## src/rtl/rv_decode_pkg.sv

```systemverilog
// Shared opcodes, format codes and the decoded-instruction bundle carried through the
// decode pipeline. Bundle pc/imm are sized for RV64; RV32 builds use the low half.
package rv_decode_pkg;

    localparam int XLEN_MAX = 64;

    localparam logic [6:0] OP_REG    = 7'b0110011;
    localparam logic [6:0] OP_IMM    = 7'b0010011;
    localparam logic [6:0] OP_LOAD   = 7'b0000011;
    localparam logic [6:0] OP_JALR   = 7'b1100111;
    localparam logic [6:0] OP_SYSTEM = 7'b1110011;
    localparam logic [6:0] OP_STORE  = 7'b0100011;
    localparam logic [6:0] OP_BRANCH = 7'b1100011;
    localparam logic [6:0] OP_LUI    = 7'b0110111;
    localparam logic [6:0] OP_AUIPC  = 7'b0010111;
    localparam logic [6:0] OP_JAL    = 7'b1101111;
    localparam logic [6:0] OP_IMM32  = 7'b0011011;
    localparam logic [6:0] OP_REG32  = 7'b0111011;

    typedef enum logic [2:0] {
        FMT_R   = 3'd0,
        FMT_I   = 3'd1,
        FMT_S   = 3'd2,
        FMT_B   = 3'd3,
        FMT_U   = 3'd4,
        FMT_J   = 3'd5,
        FMT_ILL = 3'd7
    } fmt_e;

    typedef struct packed {
        logic [XLEN_MAX-1:0] pc;
        logic [6:0]          opcode;
        logic [4:0]          rd;
        logic [2:0]          funct3;
        logic [4:0]          rs1;
        logic [4:0]          rs2;
        logic [6:0]          funct7;
        logic [XLEN_MAX-1:0] imm;
        fmt_e                fmt;
        logic                illegal;
    } dec_bundle_t;

    // Only the base (0000000) and alternate (0100000) funct7 values exist for R-type.
    function automatic logic funct7_ok(input logic [6:0] funct7);
        return (funct7 == 7'b0000000) || (funct7 == 7'b0100000);
    endfunction

endpackage

```

## src/rtl/rv_decode_pipe_imm_gen.sv

```systemverilog
// Combinational format classifier and immediate generator for one 32-bit instruction.
// Immediates are sign-extended from instr[31] to XLEN; unknown encodings yield imm=0.
module rv_imm_gen
    import rv_decode_pkg::*;
#(
    parameter int XLEN = 32
) (
    input  logic [31:0]     instr,
    output logic [XLEN-1:0] imm,
    output fmt_e            fmt,
    output logic            illegal
);

    localparam bit RV64 = (XLEN == 64);

    // Every supported opcode ends in 2'b11, so compressed-quadrant encodings fall to default.
    always_comb begin
        fmt = FMT_ILL;
        case (instr[6:0])
            OP_REG:                               fmt = FMT_R;
            OP_IMM, OP_LOAD, OP_JALR, OP_SYSTEM:  fmt = FMT_I;
            OP_STORE:                             fmt = FMT_S;
            OP_BRANCH:                            fmt = FMT_B;
            OP_LUI, OP_AUIPC:                     fmt = FMT_U;
            OP_JAL:                               fmt = FMT_J;
            OP_IMM32:                             fmt = RV64 ? FMT_I : FMT_ILL;
            OP_REG32:                             fmt = RV64 ? FMT_R : FMT_ILL;
            default:                              fmt = FMT_ILL;
        endcase
    end

    always_comb begin
        imm = '0;
        case (fmt)
            FMT_I: imm = XLEN'($signed(instr[31:20]));
            FMT_S: imm = XLEN'($signed({instr[31:25], instr[11:7]}));
            FMT_B: imm = XLEN'($signed({instr[31], instr[7], instr[30:25], instr[11:8], 1'b0}));
            FMT_U: imm = XLEN'($signed({instr[31:12], 12'b0}));
            FMT_J: imm = XLEN'($signed({instr[31], instr[19:12], instr[20], instr[30:21], 1'b0}));
            default: imm = '0;
        endcase
    end

    assign illegal = (fmt == FMT_ILL) || ((fmt == FMT_R) && !funct7_ok(instr[31:25]));

endmodule

```

## src/rtl/rv_decode_pipe.sv

```systemverilog
// Pipelined RV32I/RV64I decode stage: decode is captured into stage 1, optional stage 2
// is a plain register copy, with valid/ready on both sides, flush, and a handshake counter.
module rv_decode_pipe
    import rv_decode_pkg::*;
#(
    parameter int XLEN        = 32,
    parameter int PIPE_STAGES = 1,
    parameter int CNT_W       = 32
) (
    input  logic             clk,
    input  logic             rst,
    input  logic             flush,
    input  logic             in_valid,
    output logic             in_ready,
    input  logic [31:0]      in_instr,
    input  logic [XLEN-1:0]  in_pc,
    output logic             out_valid,
    input  logic             out_ready,
    output logic [XLEN-1:0]  out_pc,
    output logic [6:0]       out_opcode,
    output logic [4:0]       out_rd,
    output logic [2:0]       out_funct3,
    output logic [4:0]       out_rs1,
    output logic [4:0]       out_rs2,
    output logic [6:0]       out_funct7,
    output logic [XLEN-1:0]  out_imm,
    output logic [2:0]       out_fmt,
    output logic             out_illegal,
    output logic [CNT_W-1:0] decode_count
);

    if ((PIPE_STAGES != 1) && (PIPE_STAGES != 2)) begin : g_bad_depth
        $error("rv_decode_pipe: PIPE_STAGES must be 1 or 2");
    end

    logic [XLEN-1:0] dec_imm;
    fmt_e            dec_fmt;
    logic            dec_illegal;
    dec_bundle_t     dec_in;

    rv_imm_gen #(.XLEN(XLEN)) u_imm_gen (
        .instr   (in_instr),
        .imm     (dec_imm),
        .fmt     (dec_fmt),
        .illegal (dec_illegal)
    );

    always_comb begin
        dec_in         = '0;
        dec_in.pc      = XLEN_MAX'(in_pc);
        dec_in.opcode  = in_instr[6:0];
        dec_in.rd      = in_instr[11:7];
        dec_in.funct3  = in_instr[14:12];
        dec_in.rs1     = in_instr[19:15];
        dec_in.rs2     = in_instr[24:20];
        dec_in.funct7  = in_instr[31:25];
        dec_in.imm     = XLEN_MAX'($signed(dec_imm));
        dec_in.fmt     = dec_fmt;
        dec_in.illegal = dec_illegal;
    end

    logic [PIPE_STAGES-1:0] stage_valid_reg;
    dec_bundle_t            stage_data_reg [PIPE_STAGES];
    logic [PIPE_STAGES-1:0] stage_ready;
    logic [PIPE_STAGES-1:0] stage_in_valid;
    dec_bundle_t            stage_in_data  [PIPE_STAGES];

    for (genvar gi = 0; gi < PIPE_STAGES; gi++) begin : g_stage
        // Stage gi can take a new entry unless it and every stage after it are full
        // while the output is stalled; this is the unrolled !valid || ready_next chain.
        assign stage_ready[gi] = out_ready || !(&stage_valid_reg[PIPE_STAGES-1:gi]);

        if (gi == 0) begin : g_head
            assign stage_in_valid[gi] = in_valid;
            assign stage_in_data[gi]  = dec_in;
        end else begin : g_tail
            assign stage_in_valid[gi] = stage_valid_reg[gi-1];
            assign stage_in_data[gi]  = stage_data_reg[gi-1];
        end

        // Data only moves on a real transfer, which keeps a stalled output stable.
        always_ff @(posedge clk) begin
            if (rst) begin
                stage_valid_reg[gi] <= 1'b0;
                stage_data_reg[gi]  <= '0;
            end else if (flush) begin
                stage_valid_reg[gi] <= 1'b0;
            end else if (stage_ready[gi]) begin
                stage_valid_reg[gi] <= stage_in_valid[gi];
                if (stage_in_valid[gi]) begin
                    stage_data_reg[gi] <= stage_in_data[gi];
                end
            end
        end
    end

    dec_bundle_t out_bundle;
    assign out_bundle = stage_data_reg[PIPE_STAGES-1];

    if (XLEN < XLEN_MAX) begin : g_narrow
        // Upper halves of pc/imm only carry data in RV64 builds.
        logic unused_hi_bits;
        assign unused_hi_bits = ^{out_bundle.pc[XLEN_MAX-1:XLEN], out_bundle.imm[XLEN_MAX-1:XLEN]};
    end

    logic [CNT_W-1:0] count_reg;

    always_ff @(posedge clk) begin
        if (rst) begin
            count_reg <= '0;
        end else if (out_valid && out_ready && !flush) begin
            count_reg <= count_reg + CNT_W'(1);
        end
    end

    assign in_ready     = stage_ready[0];
    assign out_valid    = stage_valid_reg[PIPE_STAGES-1];
    assign out_pc       = out_bundle.pc[XLEN-1:0];
    assign out_opcode   = out_bundle.opcode;
    assign out_rd       = out_bundle.rd;
    assign out_funct3   = out_bundle.funct3;
    assign out_rs1      = out_bundle.rs1;
    assign out_rs2      = out_bundle.rs2;
    assign out_funct7   = out_bundle.funct7;
    assign out_imm      = out_bundle.imm[XLEN-1:0];
    assign out_fmt      = out_bundle.fmt;
    assign out_illegal  = out_bundle.illegal;
    assign decode_count = count_reg;

endmodule

```

## config.mk

```make
export PLATFORM = ihp-sg13g2
export DESIGN_NAME = rv_decode_pipe
export DESIGN_NICKNAME = d
export VERILOG_FILES = /design/src/rtl/rv_decode_pkg.sv /design/src/rtl/rv_decode_pipe_imm_gen.sv /design/src/rtl/rv_decode_pipe.sv
export SDC_FILE = /design/constraint.sdc
export NUM_CORES = 1
export LEC_CHECK = 0
export ABC_AREA = 1
export ABC_CLOCK_PERIOD_IN_PS = 1300
export BUFFER_PORTS_ARGS = -buffer_cell sg13g2_buf_4
export CORE_ASPECT_RATIO = 0.6
export CORE_MARGIN = 20
export CORE_UTILIZATION = 37
export DETAILED_ROUTE_END_ITERATION = 10
export PLACE_DENSITY_LB_ADDON = 0.08
export SETUP_SLACK_MARGIN = 0.4
export SLEW_MARGIN = 20
export SYNTH_ARGS = -nofsm -noshare
export SYNTH_HDL_FRONTEND = slang
export SYNTH_SLANG_ARGS = --single-unit
```

## constraint.sdc

```tcl
create_clock -name clk -period 1.3 [get_ports clk]
set_clock_uncertainty 0.1 [all_clocks]
set_input_delay 0.26 -clock clk [delete_from_list [all_inputs] [get_ports clk]]
set_output_delay 0.26 -clock clk [all_outputs]
set_load 0.05 [all_outputs]
```

# Word level (Yosys, flattened, before mapping)
# Memories as Yosys holds them, arrays and structs flattened.
# Cells that the tools add are included.
# totals
inputBits,69
elab_cells,47
output_inout_bits,134
reg_bits,33
mem_count,1
mem_bits_rw,132
# op_classes
eq_ne,17
mux,11
reduce_logical,15
n_addsub,1
# mem_list
name,words,word_bits,read_ports,rd_clocked_by_memory_dff,write_ports,line,source
stage_data_reg,1,132,1,0,1,rv_decode_pipe.sv:63,dec_bundle_t stage_data_reg [PIPE_STAGES];
# ops
operator,count
case mux 32 bit (5 select lines),1
2-to-1 mux 132 bit,1
OR reduction 132 bit,1
adder 32 x 1 -> 32 bit (second input constant),1
equality test 7 x 6 -> 1 bit (second input constant),4
equality test 7 bit (second input constant),4
case mux 3 bit (6 select lines),1
equality test 7 x 5 -> 1 bit (second input constant),2
equality test 3 bit (second input constant),3
2-to-1 mux 1 bit,8
equality test 7 x 2 -> 1 bit (second input constant),1
zero test 7 bit,1
equality test 3 x 2 -> 1 bit (second input constant),2
OR reduction 2 bit,2
OR reduction 4 bit,1
equality test 3 x 1 -> 1 bit (second input constant),1
logical AND 1 bit,3
zero test 1 bit,3
zero test 3 bit,1
logical OR 1 bit,3

# Logic depth before layout (Yosys ltp)
# Gate-level depths: netlist of the first run.
# logic_depth
depth_word,8
depth_mapped,13
mapped_depth_nobuf,12

# Cells and area by module
# Synthesis of the first run repeated with hierarchy kept, for this count alone.
# unflattened
hier_cells,727
hier_area_um2,11076.9
# modules_own_cells
module,seq_area_each_um2,n_inst,area_each_um2,cells_each
rv_decode_pipe,6515.5,1,10062.7,606
rv_imm_gen,0.0,1,1014.2,121

# Worst setup path after synthesis of the first run
# OpenSTA, ideal clock, no wires.
# synth_timing
kind,reg-to-reg
startpoint,"register stage_valid_reg, in the netlist out_valid"
endpoint,memory stage_data_reg[0][69] (netlist bit)
path_buffers,4
stages_incl_launch_ff,11
t_required_ns,1.070
t_arrival_ns,1.369
setup_time_ns,0.130
slack_ns,-0.299
synth_period_minus_slack_ns,1.599
path_cell_list,dfrbpq_1 > nand2b_1 > nand2_1 > buf_4 > inv_2 > nor2_1 > buf_4 > buf_8 > buf_4 > nand2_1 > o21ai_1
# synth_between
elab_chain_len,8
elab_cells_between_ends,9
classes_between,mux (6); reduce/logical (3)
# synth_rtl
item,line,source
start: declaration,rv_decode_pipe.sv:62,logic [PIPE_STAGES-1:0] stage_valid_reg;
start signal: indexed assignment,rv_decode_pipe.sv:89,stage_valid_reg[gi] <= stage_in_valid[gi];
zero test 1 bit *,rv_decode_pipe.sv:71,assign stage_ready[gi] = out_ready || !(&stage_valid_reg[PIPE_STAGES-1:gi]);
logical OR 1 bit *,rv_decode_pipe.sv:71,
net in_ready,rv_decode_pipe.sv:14,"output logic in_ready,"
2-to-1 mux 1 bit *,rv_decode_pipe.sv:88,end else if (stage_ready[gi]) begin
2-to-1 mux 1 bit *,rv_decode_pipe.sv:86,end else if (flush) begin
2-to-1 mux 1 bit *,rv_decode_pipe.sv:83,if (rst) begin
2-to-1 mux 1 bit (not written as such) *,rv_decode_pipe.sv:91,stage_data_reg[gi] <= stage_in_data[gi];
OR reduction 132 bit (no source line),-,
2-to-1 mux 132 bit (no source line) / 2-to-1 mux 1 bit (equally long branches),-,
end: declaration,rv_decode_pipe.sv:63,
# The timed path passes the listed nets; every way through them passes the cells marked *.

# Worst setup path in the final report of the first run
# layout_timing
startpoint,"register stage_valid_reg, in the netlist out_valid"
endpoint,"register count_reg[13], in the netlist decode_count[13]"
# layout_between
elab_chain_len,2
# layout_rtl
item,line,source
logical AND 1 bit (2 in a row),rv_decode_pipe.sv:111,end else if (out_valid && out_ready && !flush) begin
end signal: assignment,rv_decode_pipe.sv:112,count_reg <= count_reg + CNT_W'(1);
end: declaration,rv_decode_pipe.sv:106,logic [CNT_W-1:0] count_reg;
# No other way between the ends.
# A chain may end at the register's enable or synchronous reset.

==> impl_metrics.toml, run 1 <==
[outcome]
status = "complete, but fails checks"
violations = "fanout limit, setup timing"

[job]
maxCapViolCount = 0

[cts]
cts_htree_levels = 5
root_buffer = "buf_8"
clockBufferDepth = 3
cts_buffers = 49
clk_latency_ns = 0.36
cts.clk_slew.worst_paths_ns = 0.03
cts_tree = "built"
cts_sinks = 133

[routing]
drtAntennaViolNets = 0
drtIter0Drc = 228
first_pass_iters = 4
drc = 0
vias = 6548
routed_via_density = 4.68
routed_wl_mm = 33.5
routedWlPerCell_microns = 23.9

[worst_setup_path]
crit_buf_inv = 5
critPathKind = "register to register"
reg2reg_setup_slack_ns = -0.02
r2r_cells = 10
crit_path_end_kind = "register"
cp_cell_sequence = "nand3_1 > buf_2 > buf_8 > inv_8 > nand2_2 > nor2b_2 > buf_2 > buf_8 > nand2_2 > a221oi_1"
crit_path_start_kind = "register"
slowest_delay_ns = 0.19
crit_family = "buffers and inverters"
critPathArrivalTime_ns = 1.43
critPathMaxFanout = 4
cp_slowest_cell = "dfrbpq_2"
required_ns = 1.41
reg2reg_to = "decode_count[13]"
timing.rr.start = "out_valid"

[power_and_ir_drop]
total_power_mw = 12.2
p_per_area_nw_per_um2 = 542
vdd_ir_drop_max_mv = 11.9
cellLeakagePower_nw = 672

[floorplanning]
io_pins = 203
start_util = 0.386
fp-row-count = 34
die_w_microns = 263
coreArea_sq_um = 28600
dieArea_sq_um = 45600
taps = 0
die_y_microns = 174

[min_path]
min_from = "in_instr[27]"
hold_path_depth = 3
hold_path_end = "stage_data_reg[0][70]"
hp-class = "input pin to register"

[timing]
report.final.hold_viol_count = 0
worst_slack_ns = -0.0162
relSlewSlack = 0.915
period_share = 1.01
slew_viol_final = 0
worstMarginPinSlew_ns = 0.212
tns_ns = -0.0289
setup_viol = 2
timing.fmax_mhz = 760
fin_crit_ns = 1.32
rsz0062_at_grt = "yes"
fanout_violations = 1

[finish]
fillers = 1079
largest_reg_flops = 100
multi_input_area_sq_um = 4270
antennaDiodeCount = 0
area_growth_pct = 105
final_util = 0.791
final_nets = 1462
seqCellArea_sq_um = 6760
drive_gt1_frac = 0.492

[place]
io_buffers = 202
hpwl_mm = 21.9
place.gp.congestion = 0.545
pre_cts_slack_ns = -0.151

[yosys]
synth_top_cell_area_share = 0.592
synth.distinct_cells = 28
ys_ff_latch = 133
ys_top_cells_by_count = "216 x nand2_1, 133 x dfrbpq_1, 100 x inv_1"
netlist_instances = 702
syn_area_per_cell_sq_um = 15.7
syn_area_sq_um = 11000
ys_seq_area_frac = 0.592
yosysMostFrequentCell = "nand2_1"
synth_area_leaders = "dfrbpq_1 59%, nand2_1 14%, o21ai_1 7.5%, inv_1 4.9%, nor2_1 1.9%"
yosysWarnings = 1
synth_top_area_cell = "dfrbpq_1"
synth_ff_type = "dfrbpq_1"

[grt]
grt_max_degree = 17
antenna_found_initial = 0
grt_pass1_wl_mm = 48.6
grt_usage = 0.0923
grt_overflow_total = 0
grt_pass1_vias = 6931
worst max-delay path by stage:
stage | from | to | cells past startpoint
final | out_valid | decode_count[13] | 10
after global routing | decode_count[6] | decode_count[29] | 10
after CTS | decode_count[10] | decode_count[29] | 9
after detailed placement | in_instr[1] | stage_data_reg[0][21] | 12
after global placement | in_instr[1] | stage_data_reg[0][16] | 12
after floorplan | out_valid | stage_data_reg[0][69] | 10
worst reg2reg max path: cells and delay by family (launching register included):
family,cells,stage delay (ns)
and+or+nand+nor,4,0.32
buffers and inverters,5,0.40
DFF,1,0.19
AOI/OAI and AO/OA,1,0.15
cell families (layout without fill, tap and decap cells):
kind of cell	Yosys count	in the layout	synth area share
AO/OA/AOI/OAI	107	107	0.0899
AND/OR/NAND/NOR	325	325	0.234
other	1	133	0.000659
flip-flops	133	133	0.592
buffers and inverters	136	700	0.0842
per-stage QoR:
step           instances  cell area, sq um  hold slack [ns]
2_1_floorplan        834             12300            0.263
3_3_place_gp        1104             15700            0.180
3_5_place_dp        1104             15700            0.184
4_1_cts             1335             21600          0.00293
5_1_grt             1398             22600           0.0117
6_report            1398             22600           0.0171
per-layer routing:
| layer | global-route usage | vias to the layer above | wire (microns) |
|---|---|---|---|
| Metal5 | 0 | - | 0 |
| Metal3 | 0.146 | 94 | 13700 |
| Metal1 | - | 3555 | - |
| Metal2 | 0.231 | 2899 | 19100 |
| Metal4 | 0.00123 | 0 | 624 |
power breakdown:
| group | total, mW | internal, mW | switching (mW) |
|---|---|---|---|
| Sequential | 5.80 | 5.74 | 0.0598 |
| Clock | 5.22 | 3.67 | 1.55 |
| Combinational | 1.23 | 0.658 | 0.574 |
| Total | 12.2 | 10.1 | 2.18 |
placed cells by master (no fill, tap or decap), types with 3 or more instances in the layout:
master         netlist  final
buf_1               12    202
buf_8                4    186
nand2_2              9    156
dfrbpq_2             0    133
tiehi                1    133
inv_1              100     95
o21ai_1             91     91
buf_4                5     77
nand2_1            216     69
dlygate4sd3_1        0     54
buf_16               0     40
buf_2                9     30
nor2_2               8     20
nor2_1              29     17
nand3_1             16     16
nor3_2               3     13
inv_2                5     11
nor3_1              20     10
nor2b_2              2      9
a21oi_1             11      7
a21oi_2              1      5
nor2b_1             11      4
nand2b_1             4      3
inv_4                1      3
layout make-up:
class                   instances  share of cell area
multi-input cells             432               0.189
inverters                     106              0.0283
repair buffers                538               0.373
clock inverters                 5             0.00120
tie cells                     133              0.0427
clock buffers                  51              0.0672
flip-flops and latches        133               0.299
what timing repair did:
action | CTS | global route
hold buffers | 54 | 0
pin swaps | 32 | 35
setup endpoints to repair | 265 | 266
setup buffers | 121 | 63
hold endpoints to repair | 57 | 0
resized for setup | 425 | 85
No activity file was read; power rests on OpenSTA's default activity.
==> run 2, diff against run 1 <==
REMOVE_ABC_BUFFERS = 1   (was default)
SLEW_MARGIN = default   (was 20)
==> run 2 against run 1 <==
Compared with the run above: the flow still finishes with violations (fanout limit, setup timing); design area increased by 2.4%; sequential power about the same; wire length increased by 11%; critical path depth unchanged; highest routed layer unchanged.
==> impl_metrics.toml, run 2 (synthesis results as in run 1) <==
[timing]
fin_crit_ns = 1.35
whs_ns = 0.0127
rsz0062_at_grt = "yes"
fanout_violations = 1
slew_viol_final = 0
tns_ns = -0.198
report.final.hold_viol_count = 0
relSlewSlack = 0.918
timing.fmax_mhz = 743
worst_slack_ns = -0.0464
worstMarginPinSlew_ns = 0.205
period_share = 1.04
setup_viol = 9

[power_and_ir_drop]
p_per_area_nw_per_um2 = 537
cellLeakagePower_nw = 657
vdd_ir_drop_max_mv = 13.0
total_power_mw = 12.4

[floorplanning]
dieArea_sq_um = 45600
start_util = 0.386
die_w_microns = 263
die_y_microns = 174
io_pins = 203
coreArea_sq_um = 28600
fp-row-count = 34
taps = 0

[worst_setup_path]
setup.worst_path.end = "decode_count[15]"
critPathMaxFanout = 5
reg2reg_to = "decode_count[15]"
timing.rr.start = "decode_count[0]"
required_ns = 1.43
critPathArrivalTime_ns = 1.48
crit_path_end_kind = "register"
startpoint = "decode_count[0]"
critPathKind = "register to register"
crit_path_start_kind = "register"
reg2reg_setup_slack_ns = -0.05
r2r_cells = 10

[finish]
antennaDiodeCount = 0
drive_gt1_frac = 0.475
layout_common_cells = "199 x buf_8, 199 x buf_1, 144 x nand2_2"
final_nets = 1480
fin_cells = 1414
largest_reg_flops = 100
area_growth_pct = 110

[place]
hpwl_mm = 21.7
place.gp.congestion = 0.542
place_inst = 1125
io_buffers = 202

[routing]
routed_wl_mm = 37.0
drtIter0Drc = 298
routed_via_density = 4.85
drtAntennaViolNets = 0
routedWlPerCell_microns = 26.2
vias = 6851
drc = 0
first_pass_iters = 4

[grt]
grt_usage = 0.0906
grt_overflow_total = 0
grt_max_degree = 17
grt_pass1_wl_mm = 47.5
grt_pass1_vias = 6757
antenna_found_initial = 0

[cts]
cts.clk_slew.worst_paths_ns = 0.03
cts_tree = "built"
cts_buffers = 49
clk_latency_ns = 0.37
cts_sinks = 133
root_buffer = "buf_8"
cts_htree_levels = 5
clockBufferDepth = 3

[outcome]
violations = "fanout limit, setup timing"
status = "complete, but fails checks"

[job]
maxCapViolCount = 0

[min_path]
hp-class = "input pin to register"
run 2: cell types whose count changed in the layout (fill, tap and decap cells not counted), sizes merged:
cell / before / now
buf: 535 / 549
dlygate4sd3: 54 / 56
run 2: routing by layer:
layer | global-route usage | vias to the layer above | wire [microns]
Metal2 | 0.230 | 3118 | 20900
Metal3 | 0.142 | 156 | 14800
Metal5 | 0 | - | 0
Metal1 | - | 3577 | -
Metal4 | 0.000283 | 0 | 1300
run 2: worst min-delay path by stage:
stage,cells past startpoint,slack [ns],to,startpoint
2_1_floorplan,1,0.22,decode_count[13],rst
3_3_place_gp,2,0.18,stage_data_reg[0][98],stage_data_reg[0][98]
3_5_place_dp,2,0.18,stage_data_reg[0][87],stage_data_reg[0][87]
4_1_cts,3,0.0009,stage_data_reg[0][79],in_instr[24]
5_1_grt,3,0.003,stage_data_reg[0][79],in_instr[24]
6_report,3,0.01,stage_data_reg[0][79],in_instr[24]
run 2: worst max-delay path: stages (launching register included):
cell and delay (ns):
dfrbpq_2 0.20, nand2_2 0.08, nor3_2 0.13, buf_1 0.11, nand2_2 0.07, nor2b_1 0.09
buf_4 0.14, buf_8 0.08, nand4_1 0.12, nand2_1 0.07, a21oi_1 0.04
run 2: through the flow:
stage | worst slack (ns) | util | area (sq um)
floorplan | -2.90 | - | 11600
global placement | -0.110 | 0.553 | 15800
detailed placement | -0.140 | 0.553 | 15800
CTS | 0.0511 | 0.745 | 21300
global route | -0.158 | 0.810 | 23100
finish | -0.0464 | 0.810 | 23100
run 2: repair_timing:
| item | in CTS | in global routing |
|---|---|---|
| setup buffers | 104 | 75 |
| hold endpoints to repair | 60 | 0 |
| gates resized for setup | 396 | 172 |
| pin swaps | 27 | 31 |
| hold buffers | 56 | 0 |
| cloned | 0 | 0 |
| setup endpoints to repair | 265 | 266 |
run 2: area by class of cell:
cell class	instances	area, sq um
sequential	133	6750
clock inverter	5	27.2
clock buffer	49	1500
fill	1014	5420
multi-input combinational	432	4150
timing repair buffer	556	9110
tie	133	965
inverter	106	640
run 2: report_power, final:
group,total [mW],switching (mW),internal (mW)
registers,5.80,0.0610,5.73
logic,1.37,0.620,0.753
clock network,5.26,1.60,3.65
==> run 3, diff against run 2 <==
SYNTH_HIERARCHICAL = 1   (was default)
==> run 3 against run 2 <==
Compared with the run above: the flow still finishes with violations (fanout limit, setup timing); hold slack better by 0.029 ns; setup slack worse by 0.17 ns; global-route usage is 0.66 points lower; first-iteration DRC count is 20% higher; synthesized cell count is 3.6% higher; wire length is 12% lower; sequential share of layout area is 1.7 points higher; die area is 0.47% higher; critical path type unchanged.
==> impl_metrics.toml, run 3 <==
[timing]
fanout_violations = 1
worst_slack_ns = -0.216
report.final.hold_viol_count = 0
relSlewSlack = 0.904
slew_viol_final = 0
setup_viol = 47
fin_crit_ns = 1.52
rsz0062_at_grt = "yes"
timing.fmax_mhz = 660
period_share = 1.17
worstMarginPinSlew_ns = 0.241
whs_ns = 0.0418

[cts]
cts.clk_slew.worst_paths_ns = 0.03
cts_htree_levels = 5
root_buffer = "buf_8"
cts_buffers = 49
cts_sinks = 133
clockBufferDepth = 3
cts_tree = "built"
clk_latency_ns = 0.37

[finish]
layout_common_cells = "192 x buf_8, 163 x buf_1, 147 x nand2_1"
final_common_cell = "buf_8"
largest_reg_flops = 100
drive_gt1_frac = 0.387
final_nets = 1455
area_growth_pct = 97.0
antennaDiodeCount = 0

[floorplanning]
dieArea_sq_um = 45800
taps = 0
die_w_microns = 263
coreArea_sq_um = 28700
io_pins = 203
start_util = 0.386
fp-row-count = 34
die_y_microns = 174

[yosys]
synth.distinct_cells = 27
synth_area_leaders = "dfrbpq_1 59%, nand2_1 10%, o21ai_1 9.5%, inv_1 7.3%, nor2_1 2.6%"
yosysWarnings = 4
ys_top_cells_by_count = "157 x nand2_1, 149 x inv_1, 133 x dfrbpq_1"
ys_ff_latch = 133
syn_area_sq_um = 11100
ys_seq_area_frac = 0.588
yosysMostFrequentCell = "nand2_1"
synth_top_cell_area_share = 0.588
syn_area_per_cell_sq_um = 15.2
synth_top_area_cell = "dfrbpq_1"
synth_ff_type = "dfrbpq_1"
netlist_instances = 727

[routing]
drtAntennaViolNets = 0
first_pass_iters = 4
drtIter0Drc = 357
routed_via_density = 4.72
routedWlPerCell_microns = 23.4
drc = 0
routed_wl_mm = 32.5
vias = 6551

[min_path]
hold_path_end = "out_valid"
hp-class = "input pin to register"
hold_path_depth = 4
min_from = "rst"

[worst_setup_path]
reg2reg_to = "decode_count[27]"
timing.rr.start = "decode_count[0]"
critPathKind = "register to register"
critPathMaxFanout = 3
crit_path_end_kind = "register"
required_ns = 1.45
reg2reg_setup_slack_ns = -0.22
critPathArrivalTime_ns = 1.66
r2r_cells = 9
crit_path_start_kind = "register"

[place]
hpwl_mm = 21.2
place.gp.congestion = 0.545
pre_cts_slack_ns = -0.307
io_buffers = 202

[power_and_ir_drop]
p_per_area_nw_per_um2 = 557
cellLeakagePower_nw = 703
vdd_ir_drop_max_mv = 28.8

[outcome]
violations = "fanout limit, setup timing"
status = "complete, but fails checks"

[job]
maxCapViolCount = 0

[grt]
grt_pass1_wl_mm = 44.6
antenna_found_initial = 0
grt_overflow_total = 0
grt_max_degree = 17
grt_pass1_vias = 6636
grt_usage = 0.0840
[run 3: changes by cell type after synthesis, sizes merged, moves of 2 or more]
cell / delta
nand4: +2
nor2: +9
o21ai: +25
nand3: -5
a21oi: -2
nand2: -52
nor3: +5
buf: -2
inv: +46
[run 3: cells by family (layout without fill, tap and decap cells)]
logic type             Yosys count  in the layout  synth area share
other                            1            133          0.000655
flip-flops                     133            133             0.588
AND/OR/NAND/NOR                284            284             0.208
XOR/XNOR                         1              1           0.00131
buffers and inverters          180            710            0.0963
AO/OA/AOI/OAI                  128            128             0.105
[run 3: how the worst max path moves through the flow]
stage	end	start	cells past startpoint	slack, ns
after global routing	decode_count[31]	decode_count[5]	10	-0.33
after floorplan	stage_data_reg[0][0]	out_valid	4	-1.84
after global placement	decode_count[27]	flush	11	-0.26
final	decode_count[27]	decode_count[0]	9	-0.22
after detailed placement	decode_count[26]	flush	11	-0.31
after CTS	decode_count[27]	out_valid	9	-0.15
[run 3: where the power goes]
part / total [mW] / internal, mW / switching (mW)
Clock: 5.20 / 3.65 / 1.55
Sequential: 5.81 / 5.74 / 0.0640
Combinational: 1.15 / 0.605 / 0.546
Total: 12.2 / 10.0 / 2.16
[run 3: timing repair]
item / CTS / global route
hold endpoints to repair: 61 / 0
pin swaps: 7 / 19
setup buffers: 65 / 61
hold buffers: 61 / 0
gates resized for setup: 236 / 147
setup endpoints to repair: 265 / 267
[run 3: through the flow]
step                      TNS [ns]   util  area (sq um)  std cells  power (mW)
after floorplan            -186.55      -         11800        831        6.17
after global placement       -4.28  0.560         16100       1147        6.63
after detailed placement     -6.14  0.561         16100       1148        6.64
after CTS                    -1.31  0.712         20400       1328        12.1
after global routing         -9.44  0.761         21800       1389        12.5
final                        -2.99  0.761         21800       1389        12.2
[run 3: cell type report]
| class | count | area [sq um] |
|---|---|---|
| tie | 133 | 965 |
| fill | 1177 | 6860 |
| inverter | 152 | 858 |
| clock inverter | 5 | 27.2 |
| clock buffer | 49 | 1500 |
| timing repair buffer | 504 | 8030 |
| sequential | 133 | 6740 |
| multi-input combinational | 413 | 3700 |
[run 3: per-layer routing]
| layer | up-vias | global-route usage | routed length (microns) |
|---|---|---|---|
| Metal5 | - | 0 | 7 |
| Metal4 | 2 | 0.00283 | 1290 |
| Metal3 | 152 | 0.134 | 13100 |
| Metal2 | 2865 | 0.207 | 18200 |
| Metal1 | 3532 | - | - |
[run 3: critical path: stages, from the launching register on]
cell and delay (ns):
dfrbpq_2 0.20, nand3_1 0.10, nor2_2 0.09, nand2_2 0.09, nor3_2 0.20, nand4_1 0.19, nor3_2 0.16, nand3_1 0.12
nand2_1 0.05, nor2b_2 0.09
